[config.mk]
export PLATFORM = asap7
export DESIGN_NAME = display7
export DESIGN_NICKNAME = d
export VERILOG_FILES = /design/src/rtl/display7_pkg.sv /design/src/rtl/seg7_decode.sv /design/src/rtl/display7.sv
export SDC_FILE = /design/constraint.sdc
export NUM_CORES = 1
export LEC_CHECK = 0
export ABC_AREA = 1
export BUFFER_PORTS_ARGS = -buffer_cell BUFx4_ASAP7_75t_R
export CELL_PAD_IN_SITES_DETAIL_PLACEMENT = 1
export CELL_PAD_IN_SITES_GLOBAL_PLACEMENT = 2
export CORE_UTILIZATION = 29
export CORNER = WC
export CTS_CLUSTER_SIZE = 30
export DETAILED_ROUTE_END_ITERATION = 7
export GPL_ROUTABILITY_DRIVEN = 0
export GPL_TIMING_DRIVEN = 0
export PLACE_DENSITY_LB_ADDON = 0.1
export SETUP_SLACK_MARGIN = 2.0
export SLEW_MARGIN = 20
export SYNTH_ARGS = -nofsm -noshare
export SYNTH_HDL_FRONTEND = slang
export SYNTH_SLANG_ARGS = --single-unit
export TNS_END_PERCENT = 10
[constraint.sdc]
# times in ps, capacitances in fF
create_clock -name iClk -period 190 [get_ports iClk]
set_clock_uncertainty 20 [all_clocks]
set_input_delay 19 -clock iClk [delete_from_list [all_inputs] [get_ports iClk]]
set_output_delay 19 -clock iClk [all_outputs]
set_load 1 [all_outputs]
[src/rtl/display7_pkg.sv]
// Shared constants for the 7-segment display path: the active-low glyph table,
// the all-off pattern and the segment bit positions (bit 0 = a ... bit 6 = g).
package display7_pkg;

    localparam int SEG_W = 7;

    localparam int SEG_A = 0;
    localparam int SEG_B = 1;
    localparam int SEG_C = 2;
    localparam int SEG_D = 3;
    localparam int SEG_E = 4;
    localparam int SEG_F = 5;
    localparam int SEG_G = 6;

    // Active-low glyphs; element [n] is the pattern for hex digit n.
    localparam logic [15:0][SEG_W-1:0] SEG_TABLE = {
        7'b0001110,  // F
        7'b0000110,  // E
        7'b0100001,  // d
        7'b1000110,  // C
        7'b0000011,  // b
        7'b0001000,  // A
        7'b0010000,  // 9
        7'b0000000,  // 8
        7'b1111000,  // 7
        7'b0000010,  // 6
        7'b0010010,  // 5
        7'b0011001,  // 4
        7'b0110000,  // 3
        7'b0100100,  // 2
        7'b1111001,  // 1
        7'b1000000   // 0
    };

    localparam logic [SEG_W-1:0] SEG_ALL_OFF = 7'b1111111;

endpackage

[src/rtl/seg7_decode.sv]
// Purely combinational hex-digit to segment lookup; polarity is applied per
// segment so the same table serves common-anode and common-cathode displays.
module seg7_decode
    import display7_pkg::*;
#(
    parameter bit ACTIVE_LOW = 1'b1
) (
    input  logic [3:0]       digit,
    output logic [SEG_W-1:0] seg
);

    localparam logic INVERT = ~ACTIVE_LOW;

    logic [SEG_W-1:0] glyph;

    assign glyph = SEG_TABLE[digit];

    generate
        for (genvar gi = 0; gi < SEG_W; gi++) begin : g_seg
            assign seg[gi] = glyph[gi] ^ INVERT;
        end
    endgenerate

endmodule

[src/rtl/display7.sv]
// Registered 7-segment driver: one-cycle latency from iData to oData, with a
// synchronous reset that blanks the display in either polarity.
module display7
    import display7_pkg::*;
#(
    parameter bit ACTIVE_LOW = 1'b1
) (
    input  logic             iClk,
    input  logic             iRst,
    input  logic [3:0]       iData,
    output logic [SEG_W-1:0] oData
);

    localparam logic [SEG_W-1:0] BLANK = ACTIVE_LOW ? SEG_ALL_OFF : ~SEG_ALL_OFF;

    logic [SEG_W-1:0] seg_next;
    logic [SEG_W-1:0] seg_reg;

    seg7_decode #(
        .ACTIVE_LOW(ACTIVE_LOW)
    ) u_decode (
        .digit(iData),
        .seg  (seg_next)
    );

    always_ff @(posedge iClk) begin
        if (iRst) begin
            seg_reg <= BLANK;
        end else begin
            seg_reg <= seg_next;
        end
    end

    assign oData = seg_reg;

endmodule

* After elaboration in Yosys (flattened, before gate mapping)
Memories as Yosys holds them, arrays and structs flattened. A register that Yosys moved wholly into a read port is not among the register bits. Index checks and enable logic that the tools add are counted.
Storage, ports and cells: register bits after elaboration 0, memory bits (read-only) 112, bits of input ports 6, output and inout port bits 7, memories 1
Memory list:
- (name not given) | depth 16, bits a word 7, read ports 1, clocked after memory_dff 1, wr ports 0, RTL line seg7_decode.sv:16 | assign glyph = SEG_TABLE[digit];

* Longest topological paths before layout
Gate-level depths: netlist of the first run.
word-level depth 0, gate-level depth with buffers 5

* Hierarchy
Synthesis of the first run repeated with hierarchy kept, for this count alone.
Unflattened totals: cell total of the unflattened synthesis 69, area total of the unflattened synthesis 8.325 sq um
Modules (own cells, without submodules):
- seg7_decode | times used 1, cells an instance 40, area each 4.534 sq um, sequential area each 0.000 sq um
- display7 | times used 1, cells an instance 29, area each 3.791 sq um, sequential area each 2.041 sq um

* Worst setup path before layout of the first run
No wires, ideal clock.
path kind input to register, from input iData[1], to register seg_reg[4] (netlist: oData[4]), library setup time 30.0 ps, arrival time 122.6 ps, data required time 140.0 ps, slack 17.4 ps, stages on the path 4, path buffers 0, cell sequence NOR2x1 -> NOR2x1 -> AO21x1 -> NAND2x2
RTL lines:
- start: declaration | RTL line display7.sv:10 | input logic [3:0] iData,
- end: declaration | RTL line display7.sv:17 | logic [SEG_W-1:0] seg_reg;

* Worst setup path in the final report of the first run
from register seg_reg[1] (netlist: oData[1]), to output oData[1]
RTL lines:
- end: declaration | RTL line display7.sv:11 | output logic [SEG_W-1:0] oData
No word-level cell between the ends.

==> results.tsv, run 1 <==
stage	metric	value	unit
routing	antenna_left	0	
floorplan	fp.dieArea	41.60	sq um
cts	cts_buffers	3	
floorplan	pin_count	13	
min_path	hold_path_class	in2reg	
status	status	complete, but fails checks	
floorplan	core-area	18.90	sq um
timing	maxSlewViolCount	0	
setup_path	cp_data_arrival_time	176	ps
timing	period_needed	214.5	ps
routing	maxUsedRoutingLayer	M5	
placed_design	dp_slack	-39.73	ps
global_route	grt-ovfl-total	0	
min_path	min_to	oData[0]	
cts	clkTransAtPathRegs	21	ps
placed_design	port_buffers	12	
yosys	yosysWarningCount	1	
global_route	grt_pass1_vias	432	
timing	post-route-period-util	1.129	
timing	rsz0062_at_grt	true	
global_route	grt_pass1_wl	171	microns
setup_path	crit_fanout	1	
final_layout	diodes	0	
cts	cts_tree	done	
routing	drc_errors	0	
timing	final-setup-viol-count	7	
power_and_ir_drop	peakVddDrop	3015	uV
setup_path	cp-end-kind	output port	
timing	setup_slack	-24.53	ps
cts	clock-sinks	7	
cts	clockBufferDepth	2	
cts	cts_root_buf	BUFx2	
floorplan	die_x	6.450	microns
routing	vias	417	
min_path	holdPathStages	4	
final_layout	syn_to_final_growth	47.45	%
global_route	grt_use_total	0.03294	
yosys	synth_cells	51	
final_layout	largest_reg_flops	7	
setup_path	cp-start-kind	flop	
yosys	synth_area	5.745	sq um
timing	slew-limit-headroom	0.7560	
power_and_ir_drop	power_density	10570	nW/um^2
yosys	synth.distinct_cells	15	
floorplan	num_rows	16	
yosys	avgSynthCellArea	0.1126	sq um
routing	wl	94	microns
timing	timing.hold.ws	3.857	ps
yosys	synth-seq-cells	7	
final_layout	drive_gt1_frac	0.4203	
floorplan	die_h	6.450	microns
setup_path	crit_required	151	ps
min_path	min_from	iData[3]	
routing	via_per_inst	4.129	
yosys	ys_seq_area_frac	0.3553	
routing	dr.pass1.iters	1	
cts	htree_levels	1	
routing	drtIter0Drc	0	
routing	wl_m2	34	microns
final_layout	final_common_cell	INVx1	
global_route	grt_start_max_net_pins	7	
placed_design	dp_hpwl	87.60	microns
setup_path	critical_path_class	reg2out	
timing	worst_slew_pin_slew	78.08	ps
power_and_ir_drop	p_leak	84.55	nW
final_layout	fin_nets	76	
timing	clock.fmax	4.661	GHz
status	violations	negative setup slack	
yosys	syn_nets	57	
timing	finalHoldViolCount	0	
final_layout	mostFrequentLayoutCells	INVx1 (9), NAND2x1 (7), DFFHQNx1 (7), BUFx4f (7)	
routing	wl_per_cell	0.9307	microns
floorplan	initial_core_util	0.3040	
routing	dr_wl_m3	44	microns
routing	m4_length	12	microns
job	cap_viol_max_count	0	
==> worst max-delay path by stage <==
stage / cells after the start / start / end
after CTS: 2 / oData[1] / oData[1]
after global placement: 5 / iData[1] / oData[4]
after detailed placement: 5 / iData[1] / oData[4]
final: 2 / oData[1] / oData[1]
after floorplan: 4 / iData[1] / oData[4]
after global routing: 2 / oData[1] / oData[1]
==> metrics by stage <==
stage / total power, mW / util / instances / cell area (sq um) / setup TNS (ps)
after global placement: 0.06182 / 0.4182 / 95 / 7.902 / -175.1
after global routing: 0.09261 / 0.4483 / 101 / 8.471 / -207.4
after CTS: 0.09022 / 0.4468 / 101 / 8.442 / -164.7
after detailed placement: 0.06189 / 0.4182 / 95 / 7.902 / -175.4
after floorplan: 0.05185 / - / 51 / 5.745 / 0
final: 0.08957 / 0.4483 / 101 / 8.471 / -153.4
==> per-layer routing <==
layer | GRT usage | vias up
M1 | - | 192
M2 | 0.05296 | 202
M3 | 0.06738 | 18
M4 | 0.02323 | 5
M5 | 0.01863 | 0
M6 | 0 | 0
M7 | 0 | -
==> what timing repair did <==
item                                    4_1_cts  5_1_grt
hold endpoints to repair                      4        0
resized for setup                             7        2
endpoints found under the setup margin        7        8
hold buffers                                  2        0
cloned                                        0        0
setup buffers                                 0        0
==> cell families after synthesis <==
family	after synthesis	synth area share
AO/OA/AOI/OAI	16	0.2944
buffers and inverters	14	0.1269
flip-flops	7	0.3553
AND/OR/NAND/NOR	14	0.2234
==> final cells by class <==
class	instances	area (sq um)
Fill cell	133	10.42
Multi-Input combinational cell	30	2.974
Sequential cell	7	2.041
Timing Repair Buffer	14	1.487
Tap cell	32	0.9331
Inverter	14	0.7436
Clock buffer	4	0.2916
==> critical path, stage by stage (launching register included) <==
cell,delay (ps)
DFFHQNx1,74
INVx1,21
BUFx4f,27
==> report_power, final <==
| group | internal [mW] | switching, mW |
|---|---|---|
| clock | 0.0164 | 0.0112 |
| sequential | 0.0369 | 0.000684 |
| combinational | 0.0122 | 0.0120 |
| total | 0.0656 | 0.0239 |
==> synth_stat cells <==
library cell / number / area share
AND2x2: 1 / 0.015
AND3x1: 2 / 0.030
AO21x1: 4 / 0.061
AO21x2: 1 / 0.018
AOI21x1: 4 / 0.081
DFFHQNx1: 7 / 0.36
INVx1: 9 / 0.069
INVx2: 3 / 0.030
INVx3: 1 / 0.013
INVx4: 1 / 0.015
NAND2x1: 7 / 0.11
NAND2x2: 1 / 0.025
NOR2x1: 3 / 0.046
OA21x2: 3 / 0.053
OAI21x1: 4 / 0.081
(Power assumes the default switching activity.)
==> inputs of run 2 (changes only) <==
--- a/config.mk
+++ b/config.mk
@@ -6,7 +6,7 @@
 export NUM_CORES = 1
 export LEC_CHECK = 0
 export ABC_AREA = 1
-export BUFFER_PORTS_ARGS = -buffer_cell BUFx4_ASAP7_75t_R
+export BUFFER_PORTS_ARGS = -buffer_cell BUFx2_ASAP7_75t_R
 export CELL_PAD_IN_SITES_DETAIL_PLACEMENT = 1
 export CELL_PAD_IN_SITES_GLOBAL_PLACEMENT = 2
 export CORE_UTILIZATION = 29
==> constraint.sdc (replaced) <==
# times in ps, capacitances in fF
create_clock -name iClk -period 220 [get_ports iClk]
set_clock_uncertainty 20 [all_clocks]
set_input_delay 22 -clock iClk [delete_from_list [all_inputs] [get_ports iClk]]
set_output_delay 22 -clock iClk [all_outputs]
set_load 1 [all_outputs]
==> run 2 against run 1 <==
The flow now finishes without violations. Die area stayed put. Cell count stayed put. Sequential power is 14% lower. Largest power group unchanged. Routed wire length is 3.2% lower. Critical path type unchanged. Total power is 16% lower.
==> results.tsv, run 2 (synthesis results as in run 1) <==
stage	metric	value	unit	change
status	status	finished, final reports clean		
global_route	grt_use_total	0.03189		-0.001051
placed_design	place_area	7.552	sq um	-4.4%
cts	cts_root_buf	BUFx2		
global_route	grt-busiest-layer	M3		
routing	vias	394		-5.5%
global_route	grt_start_max_net_pins	7		unchanged
cts	cts_tree	done		
floorplan	die_x	6.450	microns	unchanged
final_layout	syn_to_final_growth	39.58	%	
final_layout	fillCellCount	144		+8.3%
routing	wl_per_cell	0.9010	microns	-3.2%
cts	cts_setup_buffers	0		unchanged
routing	dr.pass1.iters	2		+1
cts	clkTransAtPathRegs	22	ps	about the same
setup_path	slowest_stage	DFFHQNx1		
timing	slew-limit-headroom	0.7529		-0.003069
cts	clock-sinks	7		unchanged
setup_path	crit_required	178	ps	+27 ps
routing	wl	91	microns	-3.2%
setup_path	cp_data_arrival_time	171	ps	-4 ps
placed_design	dp_hpwl	87.10	microns	-0.57%
setup_path	critical_path_class	reg2out		
power_and_ir_drop	p_leak	74.61	nW	-12%
setup_path	cp-end-kind	output port		
routing	via_per_inst	3.901		-5.5%
cts	clockBufferDepth	2		unchanged
global_route	grt_pass1_wl	164	microns	-4.1%
floorplan	die_h	6.450	microns	unchanged
job	cap_viol_max_count	0		unchanged
power_and_ir_drop	power	74.87	uW	-16%
final_layout	fin_util	0.4244		-0.02392
timing	final-setup-viol-count	0		-7
power_and_ir_drop	peakVddDrop	2142	uV	-29%
timing	fin_setup_tns	0	ps	+153.4 ps
min_path	hold_path_class	in2reg		
routing	drc_errors	0		unchanged
power_and_ir_drop	power_density	9336	nW/um^2	-12%
final_layout	final_common_cell	BUFx2		
setup_path	cp-start-kind	flop		
cts	htree_levels	1		unchanged
setup_path	crit_fanout	1		unchanged
final_layout	fin_nets	76		unchanged
timing	rsz0062_at_grt	true		
timing	worst_slew_pin_slew	79.06	ps	+0.9819 ps
final_layout	diodes	0		unchanged
floorplan	initial_core_util	0.3040		unchanged
floorplan	core-area	18.90	sq um	unchanged
placed_design	port_buffers	12		unchanged
routing	antenna_left	0		unchanged
final_layout	multi_input_area	2.974	sq um	unchanged
timing	finalHoldViolCount	0		unchanged
global_route	grt_pass1_vias	415		-3.9%
final_layout	finish.instance_area	8.019	sq um	-5.3%
routing	drtIter0Drc	1		+1
final_layout	largest_reg_flops	7		unchanged
setup_path	worstPathCellList	INVx1 -> BUFx2		
setup_path	max_stage_delay	74	ps	about the same
global_route	grt-ovfl-total	0		unchanged
final_layout	mostFrequentLayoutCells	BUFx2 (16), INVx1 (9), NAND2x1 (7), DFFHQNx1 (7)		
global_route	gr-usage-m3	0.06355		-0.003828
floorplan	fp.dieArea	41.60	sq um	unchanged
timing	maxSlewViolCount	0		unchanged
timing	clock.fmax	4.693	GHz	
final_layout	ff_latch_area	2.041	sq um	unchanged
global_route	grt_use_m4	0.02424		+0.001010
cts	cts_buffers	3		unchanged
floorplan	num_rows	16		unchanged
floorplan	pin_count	13		unchanged
final_layout	drive_gt1_frac	0.4203		unchanged
timing	post-route-period-util	0.9686		
global_route	globalRoutem2Util	0.05117		-0.001795
timing	period_needed	213.1	ps	
## run 2: cell count changes in the layout (fill, tap and decap cells not counted)
cell,change
BUFx2,+11
BUFx3,+1
BUFx4,-5
BUFx4f,-7
INVx2,+1
INVx3,-1
## run 2: power breakdown
part / switching [mW] / total, mW / internal [mW]
Clock: 0.00981 / 0.0240 / 0.0142
Combinational: 0.00993 / 0.0184 / 0.00842
Sequential: 0.000586 / 0.0325 / 0.0319
Total: 0.0203 / 0.0749 / 0.0545
## run 2: routing by layer
metal / up-vias / wire length (microns)
M7: - / 0
M5: 0 / 2
M4: 4 / 12
M1: 192 / -
M3: 15 / 41
M2: 183 / 34
M6: 0 / 0
## run 2: worst paths after layout
check | start | endpoint | slack [ps] | depth (start not counted)
worst max-delay path | oData[1] | oData[1] | 7 | 2
worst min-delay path | iData[0] | oData[1] | 9 | 3
## run 2: through the flow
stage	setup WS, ps	std cells	hold WS (ps)
after global routing	0.005579	101	10.45
after CTS	4.574	101	9.543
after floorplan	44.40	51	7.017
after detailed placement	-10.95	95	46.18
final	6.911	101	9.418
after global placement	-12.26	95	45.69
## run 2: worst max-delay path, delay by kind of cell (launching register included)
family	cells	cell delay, ps
buffers and inverters	2	44
DFF	1	74
## run 2: final cells by class
cell class | count | share of cell area
tap | 32 | 0.1164
multi-input combinational | 30 | 0.3709
timing repair buffer | 14 | 0.1309
clock buffer | 4 | 0.03636
inverter | 14 | 0.09091
sequential | 7 | 0.2545
## run 2: what timing repair did
item,4_1_cts,5_1_grt
endpoints found under the setup margin,0,7
hold buffers,2,0
gates resized for setup,0,2
hold endpoints to repair,3,0
==> inputs of run 3 (changes only) <==
--- a/config.mk
+++ b/config.mk
@@ -9,7 +9,7 @@
 export BUFFER_PORTS_ARGS = -buffer_cell BUFx2_ASAP7_75t_R
 export CELL_PAD_IN_SITES_DETAIL_PLACEMENT = 1
 export CELL_PAD_IN_SITES_GLOBAL_PLACEMENT = 2
-export CORE_UTILIZATION = 29
+export CORE_UTILIZATION = 33
 export CORNER = WC
 export CTS_CLUSTER_SIZE = 30
 export DETAILED_ROUTE_END_ITERATION = 7
@@ -20,5 +20,7 @@
 export SLEW_MARGIN = 20
 export SYNTH_ARGS = -nofsm -noshare
 export SYNTH_HDL_FRONTEND = slang
+export SYNTH_HIERARCHICAL = 1
+export SYNTH_MINIMUM_KEEP_SIZE = 0
 export SYNTH_SLANG_ARGS = --single-unit
 export TNS_END_PERCENT = 10
==> run 3 against run 2 <==
Core utilization rose by 0.68 points. Synthesized area rose by 45%. Critical path depth did not move. First-iteration DRC count rose to 3.0 times the previous value. Sequential power barely moved. Via count rose by 13%. Clock power barely moved. Critical path type unchanged. Largest cell class unchanged.
==> results.tsv, run 3 <==
stage	metric	value	unit	change
status	status	finished, final reports clean		
global_route	grt_pass1_wl	182	microns	+11%
cts	clock-sinks	7		unchanged
cts	cts_buffers	3		unchanged
yosys	yosysWarningCount	33		+32
timing	setup_slack	7.812	ps	+0.9009 ps
routing	via_per_inst	3.771		-3.3%
cts	clockBufferDepth	2		unchanged
global_route	grt_use_total	0.02813		-0.003757
routing	drtIter0Drc	3		+2
routing	antenna_left	0		unchanged
timing	maxSlewViolCount	0		unchanged
global_route	grt-ovfl-total	0		unchanged
floorplan	num_rows	18		+2
yosys	synthMostInstantiatedCell	INVx1		
yosys	synth-seq-cells	7		unchanged
final_layout	drive_gt1_frac	0.4268		+0.006539
setup_path	cp-end-kind	output port		
routing	vias	445		+13%
routing	wl	93	microns	+2.2%
setup_path	slowest_stage	DFFHQNx1		
cts	cts_tree	done		
final_layout	stdcell_count	118		+17%
yosys	synth_commonest_cells	INVx1 (15), NAND2x2 (8), DFFHQNx1 (7), NAND2x1 (6), OAI21x1 (6)		
final_layout	mostFrequentLayoutCells	INVx1 (14), BUFx2 (12), NAND2x2 (8)		
cts	cts_root_buf	BUFx2		
setup_path	max_stage_delay	74	ps	about the same
yosys	synth.top_cell.area_share	0.2452		-0.1101
setup_path	crit_fanout	1		unchanged
timing	worst_slew_pin_slew	46.64	ps	-32.42 ps
min_path	min_from	iData[3]		
global_route	grt_pass1_vias	484		+17%
setup_path	worstPathCellList	INVx1 -> BUFx2		
timing	rsz0062_at_grt	true		
yosys	synth_cells	69		+35%
global_route	grt_start_max_net_pins	9		+2
min_path	holdPathStages	5		+2
routing	dr.pass1.iters	2		unchanged
final_layout	syn_to_final_growth	25.05	%	
placed_design	dp_hpwl	92	microns	+5.6%
yosys	synth_area_leaders	DFFHQNx1 (25%), NAND2x2 (14%), OAI21x1 (8.4%)		
placed_design	dp_slack	-5.321	ps	+5.629 ps
yosys	ys_dominant_reg_cell	DFFHQNx1		
final_layout	final_common_cell	INVx1		
timing	fin_setup_tns	0	ps	unchanged
setup_path	crit_required	178	ps	about the same
power_and_ir_drop	power_density	8100	nW/um^2	-13%
job	cap_viol_max_count	0		unchanged
routing	drc_errors	0		unchanged
setup_path	cp_data_arrival_time	170	ps	about the same
yosys	synth.distinct_cells	22		+7
final_layout	largest_reg_flops	7		unchanged
timing	finalHoldViolCount	0		unchanged
yosys	synthArstFlopShare	0		unchanged
routing	wl_per_cell	0.7881	microns	-13%
min_path	min_to	oData[1]		
yosys	ys_seq_area_frac	0.2452		-0.1101
timing	period_needed	212.2	ps	-0.9009 ps
floorplan	die_x	7.022	microns	+8.9%
timing	final-setup-viol-count	0		unchanged
floorplan	pin_count	13		unchanged
timing	slew-limit-headroom	0.8542		+0.1013
setup_path	cp-start-kind	flop		
yosys	synth_area	8.325	sq um	+45%
timing	clock.fmax	4.713	GHz	+0.42%
setup_path	critical_path_class	reg2out		
power_and_ir_drop	p_leak	106.9	nW	+43%
power_and_ir_drop	peakVddDrop	2487	uV	+16%
floorplan	core-area	24.14	sq um	+28%
placed_design	port_buffers	8		-4
final_layout	fin_nets	89		+17%
placed_design	dpl.cell_count	113		+19%
floorplan	die_h	7.022	microns	+8.9%
yosys	avgSynthCellArea	0.1207	sq um	+7.1%
floorplan	fp.dieArea	49.31	sq um	+19%
yosys	syn_nets	75		+32%
timing	post-route-period-util	0.9645		-0.004095
cts	htree_levels	1		unchanged
yosys	yosys.area.top_type	DFFHQNx1		
cts	clkTransAtPathRegs	22	ps	about the same
min_path	hold_path_class	in2reg		
floorplan	initial_core_util	0.3448		+0.04077
final_layout	diodes	0		unchanged
## run 3: cell types whose count changed in the layout (fill, tap and decap cells not counted), sizes merged, moves of 2 or more
cell / previous run / this run
AND3: 2 / 0
AOI21: 4 / 2
INV: 14 / 20
NAND2: 8 / 14
NOR2: 3 / 5
OA21: 3 / 1
OAI21: 4 / 6
## run 3: cell families after synthesis
kind of cell | synth area share
buffers and inverters | 0.2347
xor gates and xnor gates | 0.02102
DFF | 0.2452
and+or+nand+nor | 0.3327
AOI/OAI and AO/OA | 0.1664
## run 3: layer usage
| layer | wire (microns) | global-route usage |
|---|---|---|
| M2 | 35 | 0.05736 |
| M3 | 45 | 0.05395 |
| M4 | 11 | 0.01685 |
| M5 | 1 | 0.01034 |
| M6 | 0 | 0 |
| M7 | 0 | 0 |
## run 3: worst max-delay path by stage
stage	start	to	slack (ps)	depth (start not counted)
after floorplan	iData[0]	oData[6]	4	6
after global placement	iData[1]	oData[6]	-5	7
after detailed placement	iData[1]	oData[6]	-5	7
after CTS	oData[6]	oData[6]	5	2
after global routing	oData[6]	oData[6]	2	2
final	oData[3]	oData[3]	8	2
## run 3: power breakdown
| part | leakage [nW] | switching [mW] | internal (mW) | total [mW] |
|---|---|---|---|---|
| registers | 22.8 | 0.000588 | 0.0319 | 0.0325 |
| clock network | 3.77 | 0.00984 | 0.0142 | 0.0240 |
| logic | 80.3 | 0.0149 | 0.0128 | 0.0278 |
| total | 107 | 0.0253 | 0.0589 | 0.0843 |
## run 3: final cells by class
cell class / count / area, sq um
fillers: 170 / 13.73
multi-input cells: 38 / 4.389
flip-flops and latches: 7 / 2.041
inverters: 20 / 1.152
well taps: 36 / 1.050
plain buffers: 4 / 0.8165
repair buffers: 9 / 0.6707
clock buffers: 4 / 0.2916
## run 3: timing repair
item / 4_1_cts / 5_1_grt
gates resized for setup: 0 / 1
setup endpoints to repair: 0 / 1
hold endpoints to repair: 7 / 0
hold buffers: 1 / 0
setup buffers: 0 / 0
## run 3: metrics by stage
stage                     hold slack [ps]  total power [mW]  cell area (sq um)  utilization
after global routing                5.914           0.08702              10.41       0.4312
after CTS                           1.975           0.08497              10.40       0.4306
after floorplan                     11.96           0.05686              8.398            -
after global placement              50.39           0.06108              10.03       0.4155
after detailed placement            50.73           0.06123              10.03       0.4155
final                              0.8374           0.08432              10.41       0.4312
## run 3: worst max-delay path: cells and delay by family (launching register included)
| family | cells | cell delay (ps) |
|---|---|---|
| flip-flops | 1 | 74 |
| buffers and inverters | 2 | 44 |
